--- config.mk ---
export PLATFORM = asap7
export DESIGN_NAME = round_reset_seq
export DESIGN_NICKNAME = d
export VERILOG_FILES = /design/src/rtl/round_reset_seq.sv
export SDC_FILE = /design/constraint.sdc
export NUM_CORES = 1
export LEC_CHECK = 0
export BUFFER_PORTS_ARGS = -buffer_cell BUFx2_ASAP7_75t_R
export CORE_ASPECT_RATIO = 1.25
export CORE_MARGIN = 1
export CORE_UTILIZATION = 45
export CORNER = WC
export DETAILED_ROUTE_END_ITERATION = 8
export GPL_TIMING_DRIVEN = 0
export MAX_ROUTING_LAYER = M5
export PLACE_DENSITY_LB_ADDON = 0.12
export SYNTH_ARGS = -nofsm -noshare
export SYNTH_HDL_FRONTEND = slang
export SYNTH_SLANG_ARGS = --single-unit
--- constraint.sdc ---
# times in ps, capacitances in fF
create_clock -name clk -period 470 [get_ports clk]
set_input_delay 117.5 -clock clk [delete_from_list [all_inputs] [get_ports clk]]
set_output_delay 117.5 -clock clk [all_outputs]
set_load 3 [all_outputs]
--- src/rtl/round_reset_seq.sv ---
// Between-round playfield sequencer: freeze, clear, blank hold, restart.
// A win line held high for LOCK_CYCLES consecutive cycles ends the game.
module round_reset_seq #(
  parameter int CLEAR_CYCLES = 2,
  parameter int HOLD_CYCLES  = 8,
  parameter int LOCK_CYCLES  = 3,
  parameter int LOSS_W       = 4
) (
  input  logic              clk,
  input  logic              reset,
  input  logic              win,
  input  logic              collision,
  output logic              field_clear,
  output logic              freeze,
  output logic              round_start,
  output logic              game_over,
  output logic [LOSS_W-1:0] loss_cnt,
  output logic [1:0]        dbg_state
);

  localparam int PHASE_MAX = (CLEAR_CYCLES > HOLD_CYCLES) ? CLEAR_CYCLES : HOLD_CYCLES;
  localparam int PHASE_W   = $clog2(PHASE_MAX + 1);
  localparam int RUN_W     = $clog2(LOCK_CYCLES + 1);

  localparam logic [PHASE_W-1:0] CLEAR_LOAD = PHASE_W'(CLEAR_CYCLES - 1);
  localparam logic [PHASE_W-1:0] HOLD_LOAD  = PHASE_W'(HOLD_CYCLES - 1);
  localparam logic [RUN_W-1:0]   RUN_LOCK   = RUN_W'(LOCK_CYCLES);
  localparam logic [LOSS_W-1:0]  LOSS_MAX   = '1;

  typedef enum logic [1:0] {
    PLAY  = 2'd0,
    CLEAR = 2'd1,
    HOLD  = 2'd2,
    OVER  = 2'd3
  } state_t;

  state_t             state_q, state_d;
  logic [PHASE_W-1:0] phase_q, phase_d;
  logic [RUN_W-1:0]   win_run_q, win_run_d;
  logic [LOSS_W-1:0]  loss_q, loss_d;
  logic               round_start_d;
  logic               lock_hit;

  always_ff @(posedge clk or negedge reset) begin
    if (!reset) begin
      state_q     <= PLAY;
      phase_q     <= '0;
      win_run_q   <= '0;
      loss_q      <= '0;
      round_start <= 1'b0;
    end else begin
      state_q     <= state_d;
      phase_q     <= phase_d;
      win_run_q   <= win_run_d;
      loss_q      <= loss_d;
      round_start <= round_start_d;
    end
  end

  always_comb begin
    win_run_d     = '0;
    lock_hit      = 1'b0;
    state_d       = state_q;
    phase_d       = phase_q;
    loss_d        = loss_q;
    round_start_d = 1'b0;

    // Win streak runs in every state; lock fires on the edge that samples the last win of the run.
    if (win) begin
      win_run_d = (win_run_q == RUN_LOCK) ? RUN_LOCK : win_run_q + 1'b1;
    end
    lock_hit = (win_run_d == RUN_LOCK);

    case (state_q)
      PLAY: begin
        if (win || collision) begin
          state_d = CLEAR;
          phase_d = CLEAR_LOAD;
          if (!win && (loss_q != LOSS_MAX)) begin
            loss_d = loss_q + 1'b1;
          end
        end
      end
      CLEAR: begin
        if (phase_q == '0) begin
          state_d = HOLD;
          phase_d = HOLD_LOAD;
        end else begin
          phase_d = phase_q - 1'b1;
        end
      end
      HOLD: begin
        if (phase_q == '0) begin
          state_d       = PLAY;
          phase_d       = '0;
          round_start_d = 1'b1;
        end else begin
          phase_d = phase_q - 1'b1;
        end
      end
      OVER: begin
        state_d = OVER;
      end
      default: begin
        state_d = PLAY;
        phase_d = '0;
      end
    endcase

    // Terminal win overrides any in-flight clear/hold timing.
    if (lock_hit) begin
      state_d       = OVER;
      phase_d       = '0;
      round_start_d = 1'b0;
    end
  end

  assign field_clear = (state_q == CLEAR) || (state_q == OVER);
  assign freeze      = (state_q != PLAY);
  assign game_over   = (state_q == OVER);
  assign loss_cnt    = loss_q;
  assign dbg_state   = state_q;

endmodule

==> impl_results.md, run 1 <==
* Worst setup SP type: flip-flop
* Residual DRC count at 0
* Worst VDD drop at 0.00319 V
* H-tree depth at 1
* Final hold vios at 0
* Largest net degree at the start of global routing at 14
* Final setup viols at 0
* FMAX at 2.44 GHz
* Cell count after synthesis at 76
* Core area at 21.9 um2
* Post-layout nets at 109
* CTS tree: built
* Via count of the first global-routing pass at 717
* # hold bufs at CTS at 0
* PostCTS Resize Cnt at 0
* Required time of the critical path at 353 ps
* Leak at 121 nW
* Worst setup path class: reg -> out
* Starting DRT DRC Count at 6
* Cell row count at 19
* Antenna Violating Nets Remaining at 0
* Register area share after synthesis at 0.466
* Crit Path Max Fanout at 5
* Setup Total Neg Slack at 0 ps
* Async S/R FF share, synth at 1.00
* Drt first pass iters at 4
* Hold WC Path Type: in -> async
* Synthesis Warnings at 1
* Yosys reg bits at 13
* Worst-margin pin slew at 90.5 ps
* Synth top cells by count: 15 x INVx1, 13 x DFFASRHQNx1, 7 x OA21x2
* Post-route insts no fill at 142
* Area leader, netlist: DFFASRHQNx1
* Count leader, synth: INVx1
* Vias at 747
* Avg Cell Area, Syn at 0.139 um2
* Largest cells by area after synthesis: DFFASRHQNx1 47%, OA21x2 6.7%, INVx1 6.2%
* Cts bufs inserted at 3
* Critical path arrival at 293 ps
* Syn-to-layout area delta at 26.4%
* Max Cap Viol at 0
* Placed cells at 138
* Final worst path period need at 410 ps
* Setup bufs post-CTS at 0
* Tot Pwr at 0.119 mW
* GPL Wtd Cong at 0.556
* Inserted Diodes at 0
* Slew margin rel. at 0.717
* Clk slew on worst S/H paths at 35 ps
* Mapped Area at 10.6 um2
* Grt ovf at 0
* Input/output buffers at 12
* Setup Skew at 4.27 ps
* Post-DP HPWL at 140 um
* Die Ht at 7.42 um
* CTS root buf: BUFx2
* Power density cells at 8850 nW/um2
* Unique masters post-synth at 26
* Worst hold slack at 56.4 ps
* Total routed wirelength at 174 um
* Clock latency on the worst-skew pair at 61 ps
* Avg WL per Cell at 1.23 um
* I/O pins at 14
* Initial core utilization at 0.484
* RSZ-0062 raised after global routing: false
* Clock Sink Count at 13
* Top cell type's share of synthesized area at 0.466
* Die X at 6.34 um
* Synth Flop Type: DFFASRHQNx1
* All-Layer GR Usage at 0.0642
* Crit share post-route at 0.873
* Die Area at 47.0 um2
* Vias per cell at 5.26
* Global-route wire length before repair at 300 um
* Status: completed
* CTS Buffer Depth at 2
* Worst setup EP type: output port
* Max-slew violations at 0
* Share of cells above drive strength 1 at 0.327
[stage by stage]
step	setup slack (ps)	utilization	cell area (um2)
finish	59.9	0.612	13.4
global route	51.6	0.612	13.4
CTS	59.4	0.612	13.4
detailed placement	105	0.598	13.1
global placement	106	0.598	13.1
floorplan	118	-	11.1
[worst max-delay path: stages, from the launching register on]
cell and delay, ps:
DFFASRHQNx1 126, AND2x4 57, INVx5 13, BUFx2 34
[registers in the layout, indices dropped and copies added (netlist names)]
register / cells
round_start: 1
dbg_state: 2
loss_cnt: 4
phase_q: 4
win_run_q: 2
[routing by layer]
metal / global-route usage / up-vias / wire length (um)
M7: - / - / 0
M6: - / 0 / 0
M1: - / 296 / -
M4: 0.0113 / 8 / 14
M2: 0.101 / 389 / 66
M3: 0.102 / 54 / 87
M5: 0.0255 / 0 / 5
[area by class of cell]
| cell class | instances | area, um2 |
|---|---|---|
| fill | 132 | 8.50 |
| sequential | 13 | 4.93 |
| multi-input combinational | 42 | 4.49 |
| tap | 38 | 1.11 |
| timing repair buffer | 12 | 0.875 |
| inverter | 16 | 0.758 |
| tie | 13 | 0.569 |
| buffer | 4 | 0.365 |
| clock buffer | 4 | 0.292 |
[power by group]
group / internal, mW / switching, mW
clock network: 0.00670 / 0.00794
logic: 0.0328 / 0.0337
registers: 0.0314 / 0.00584
[cells in the final DEF (no fill, tap or decap)]
cell type / Yosys / layout
OA21x2: 7 / 7
AO32x1: 1 / 1
DFFASRHQNx1: 13 / 13
OA211x2: 1 / 1
AND2x4: 2 / 2
OR5x1: 1 / 1
AND3x1: 2 / 2
OR3x1: 1 / 1
AOI21x1: 2 / 2
AO22x1: 1 / 1
AND5x1: 1 / 1
BUFx2: 3 / 19
BUFx6f: 1 / 1
AO222x2: 1 / 1
AO221x1: 2 / 2
AND4x1: 2 / 2
XOR2x2: 1 / 1
INVx5: 1 / 1
OAI21x1: 2 / 2
NOR2x1: 4 / 4
AND2x2: 1 / 1
TIEHIx1: 1 / 13
AO21x1: 4 / 4
INVx1: 15 / 15
NAND2x1: 5 / 5
OR4x1: 1 / 1
[cell families after synthesis]
logic type | Yosys count | share of synthesized area
AO/OA/AOI/OAI | 21 | 0.223
AND/OR/NAND/NOR | 20 | 0.186
buffers and inverters | 20 | 0.106
flip-flops | 13 | 0.466
XOR/XNOR | 1 | 0.0152
other | 1 | 0.00413
[path summary, 6_finish.rpt]
kind	startpoint	to	slack (ps)	cells after the start
max in group asynchronous	reset	win_run_q[0]	386	1
worst max register to register	dbg_state[1]	loss_cnt[2]	108	5
worst min-delay path	reset	round_start	56	1
worst min register to register	win_run_q[0]	win_run_q[1]	82	1
worst max-delay path	dbg_state[1]	freeze	60	3
min in group clk	win_run_q[0]	win_run_q[1]	82	1
Note: power is estimated with default switching activity, not from simulation.
==> inputs of run 2 (changes only) <==
--- a/config.mk
+++ b/config.mk
@@ -5,12 +5,12 @@
 export SDC_FILE = /design/constraint.sdc
 export NUM_CORES = 1
 export LEC_CHECK = 0
-export BUFFER_PORTS_ARGS = -buffer_cell BUFx2_ASAP7_75t_R
 export CORE_ASPECT_RATIO = 1.25
 export CORE_MARGIN = 1
 export CORE_UTILIZATION = 45
 export CORNER = WC
 export DETAILED_ROUTE_END_ITERATION = 8
+export DONT_BUFFER_PORTS = 1
 export GPL_TIMING_DRIVEN = 0
 export MAX_ROUTING_LAYER = M5
 export PLACE_DENSITY_LB_ADDON = 0.12
==> run 2 against run 1 <==
Power fell by 5.3%; global-route usage rose by 0.097 points; sequential power barely moved; clock power rose by 3%; register-to-register slack got worse by 2 ps; fmax rose by 2.3%; worst setup slack improved by 9.1 ps; final cell count fell by 8.5%; non-clock buffer count fell by 12; utilization fell by 4.0 points; routed wire length rose by 1.1%; via count fell by 6.3%.
==> impl_results.md, run 2 (same netlist as run 1, synthesis figures left out) <==
* Residual DRC count at 0 (unchanged)
* Starting DRT DRC Count at 11 (+5)
* Vias per cell at 5.38 (+2.4%)
* RSZ-0062 raised after global routing: false
* Max-slew violations at 0 (unchanged)
* Cell row count at 19 (unchanged)
* DR WL M4 at 17 um (+21%)
* CTS root buf: BUFx2
* Setup Total Neg Slack at 0 ps (unchanged)
* Drt first pass iters at 4 (unchanged)
* Post-layout nets at 97 (-11%)
* Largest net degree at the start of global routing at 14 (unchanged)
* Final setup viols at 0 (unchanged)
* FILL cells at 133 (+0.76%)
* Area of the multi-input gates at 4.49 um2 (unchanged)
* GPL Wtd Cong at 0.561 (+0.93%)
* Pre-CTS WS at 104 ps (-1.09 ps)
* PostCTS Resize Cnt at 0 (unchanged)
* # hold bufs at CTS at 0 (unchanged)
* Clk slew on worst S/H paths at 37 ps (+2 ps)
* Setup bufs post-CTS at 0 (unchanged)
* Antenna Violating Nets Remaining at 0 (unchanged)
* Core area at 21.9 um2 (unchanged)
* Required time of the critical path at 353 ps (about the same)
* Leading cell types in the layout, fill and taps excluded: 15 x INVx1, 13 x DFFASRHQNx1, 13 x TIEHIx1
* Syn-to-layout area delta at 18.2%
* Setup Skew at 4.06 ps (-0.201 ps)
* Die X at 6.34 um (unchanged)
* CTS Buffer Depth at 2 (unchanged)
* Slew margin rel. at 0.702 (-0.0151)
* Power density cells at 8970 nW/um2 (+1.3%)
* Input/output buffers at 0 (-12)
* Critical path arrival at 284 ps (-9 ps)
* Inserted Diodes at 0 (unchanged)
* Vias at 700 (-6.3%)
* Clock Sink Count at 13 (unchanged)
* Cts bufs inserted at 3 (unchanged)
* Worst setup SP type: flip-flop
* Leak at 106 nW (-12%)
* Final hold vios at 0 (unchanged)
* M3 wire len at 85 um (-2.3%)
* I/O pins at 14 (unchanged)
* Worst setup EP type: output port
* Global-route wire length before repair at 299 um (-0.33%)
* Wl on M2 at 67 um (+1.5%)
* CTS tree: built
* H-tree depth at 1 (unchanged)
* Initial core utilization at 0.484 (unchanged)
* Placed cells at 126 (-8.7%)
* Crit share post-route at 0.853 (-0.0194)
* Register area at 4.93 um2 (unchanged)
* Total routed wirelength at 176 um (+1.1%)
* Highest metal used: M5
* FMAX at 2.49 GHz (+2.3%)
* All-Layer GR Usage at 0.0652 (+0.000973)
* Status: completed
* Post-DP HPWL at 139 um (-0.86%)
* Fin worst setup slack at 69.0 ps (+9.10 ps)
* Worst hold slack at 15.6 ps (-40.8 ps)
* Clock latency on the worst-skew pair at 61 ps (about the same)
* Hold WC Path Type: in -> async
* Share of cells above drive strength 1 at 0.239 (-0.0878)
* Grt ovf at 0 (unchanged)
* Post-route insts no fill at 130 (-8.5%)
* Avg WL per Cell at 1.35 um (+10%)
* Via count of the first global-routing pass at 687 (-4.2%)
* Worst setup path class: reg -> out
* Most common cell after layout, fill and taps aside: INVx1
* Final worst path period need at 401 ps (-9.10 ps)
* Die Area at 47.0 um2 (unchanged)
* Die Ht at 7.42 um (unchanged)
* Crit Path Max Fanout at 8 (+3)
* Max Cap Viol at 0 (unchanged)
* Worst-margin pin slew at 95.3 ps (+4.84 ps)
* Worst VDD drop at 0.00270 V (-15%)
-- run 2: power by group --
group | switching [mW] | internal [mW]
logic | 0.0323 | 0.0276
clock network | 0.00836 | 0.00671
registers | 0.00578 | 0.0314
total | 0.0464 | 0.0657
-- run 2: critical path, stage by stage (launching register included) --
cell and delay [ps]:
DFFASRHQNx1 99, BUFx6f 41, INVx1 34, BUFx2 48
-- run 2: layout make-up --
| cell class | count | share of cell area |
|---|---|---|
| Buffer | 4 | 0.0291 |
| Clock buffer | 4 | 0.0233 |
| Inverter | 16 | 0.0606 |
| Multi-Input combinational cell | 42 | 0.359 |
| Sequential cell | 13 | 0.394 |
| Tap cell | 38 | 0.0886 |
| Tie cell | 13 | 0.0455 |
-- run 2: worst paths after layout --
| check | cells after the start | startpoint | slack (ps) | to |
|---|---|---|---|---|
| worst min-delay path | 0 | reset | 16 | round_start |
| worst min register to register | 1 | win_run_q[0] | 81 | win_run_q[1] |
| min in group clk | 1 | win_run_q[0] | 81 | win_run_q[1] |
| worst max-delay path | 3 | dbg_state[0] | 69 | dbg_state[0] |
| worst max register to register | 6 | dbg_state[0] | 106 | loss_cnt[2] |
| max in group asynchronous | 0 | reset | 434 | phase_q[3] |
-- run 2: through the flow --
stage          instance area (um2)   util  total power, mW
6_report                      12.5  0.572            0.112
5_1_grt                       12.5  0.572            0.116
4_1_cts                       12.5  0.572            0.113
3_5_place_dp                  12.2  0.558           0.0979
3_3_place_gp                  12.2  0.558           0.0972
2_1_floorplan                 11.1      -           0.0921
-- run 2: metal layers --
layer  global-route usage  vias up
M4                 0.0200        7
M7                      -        -
M5                 0.0273        0
M2                  0.101      377
M3                 0.0978       44
M6                      -        0
M1                      -      272
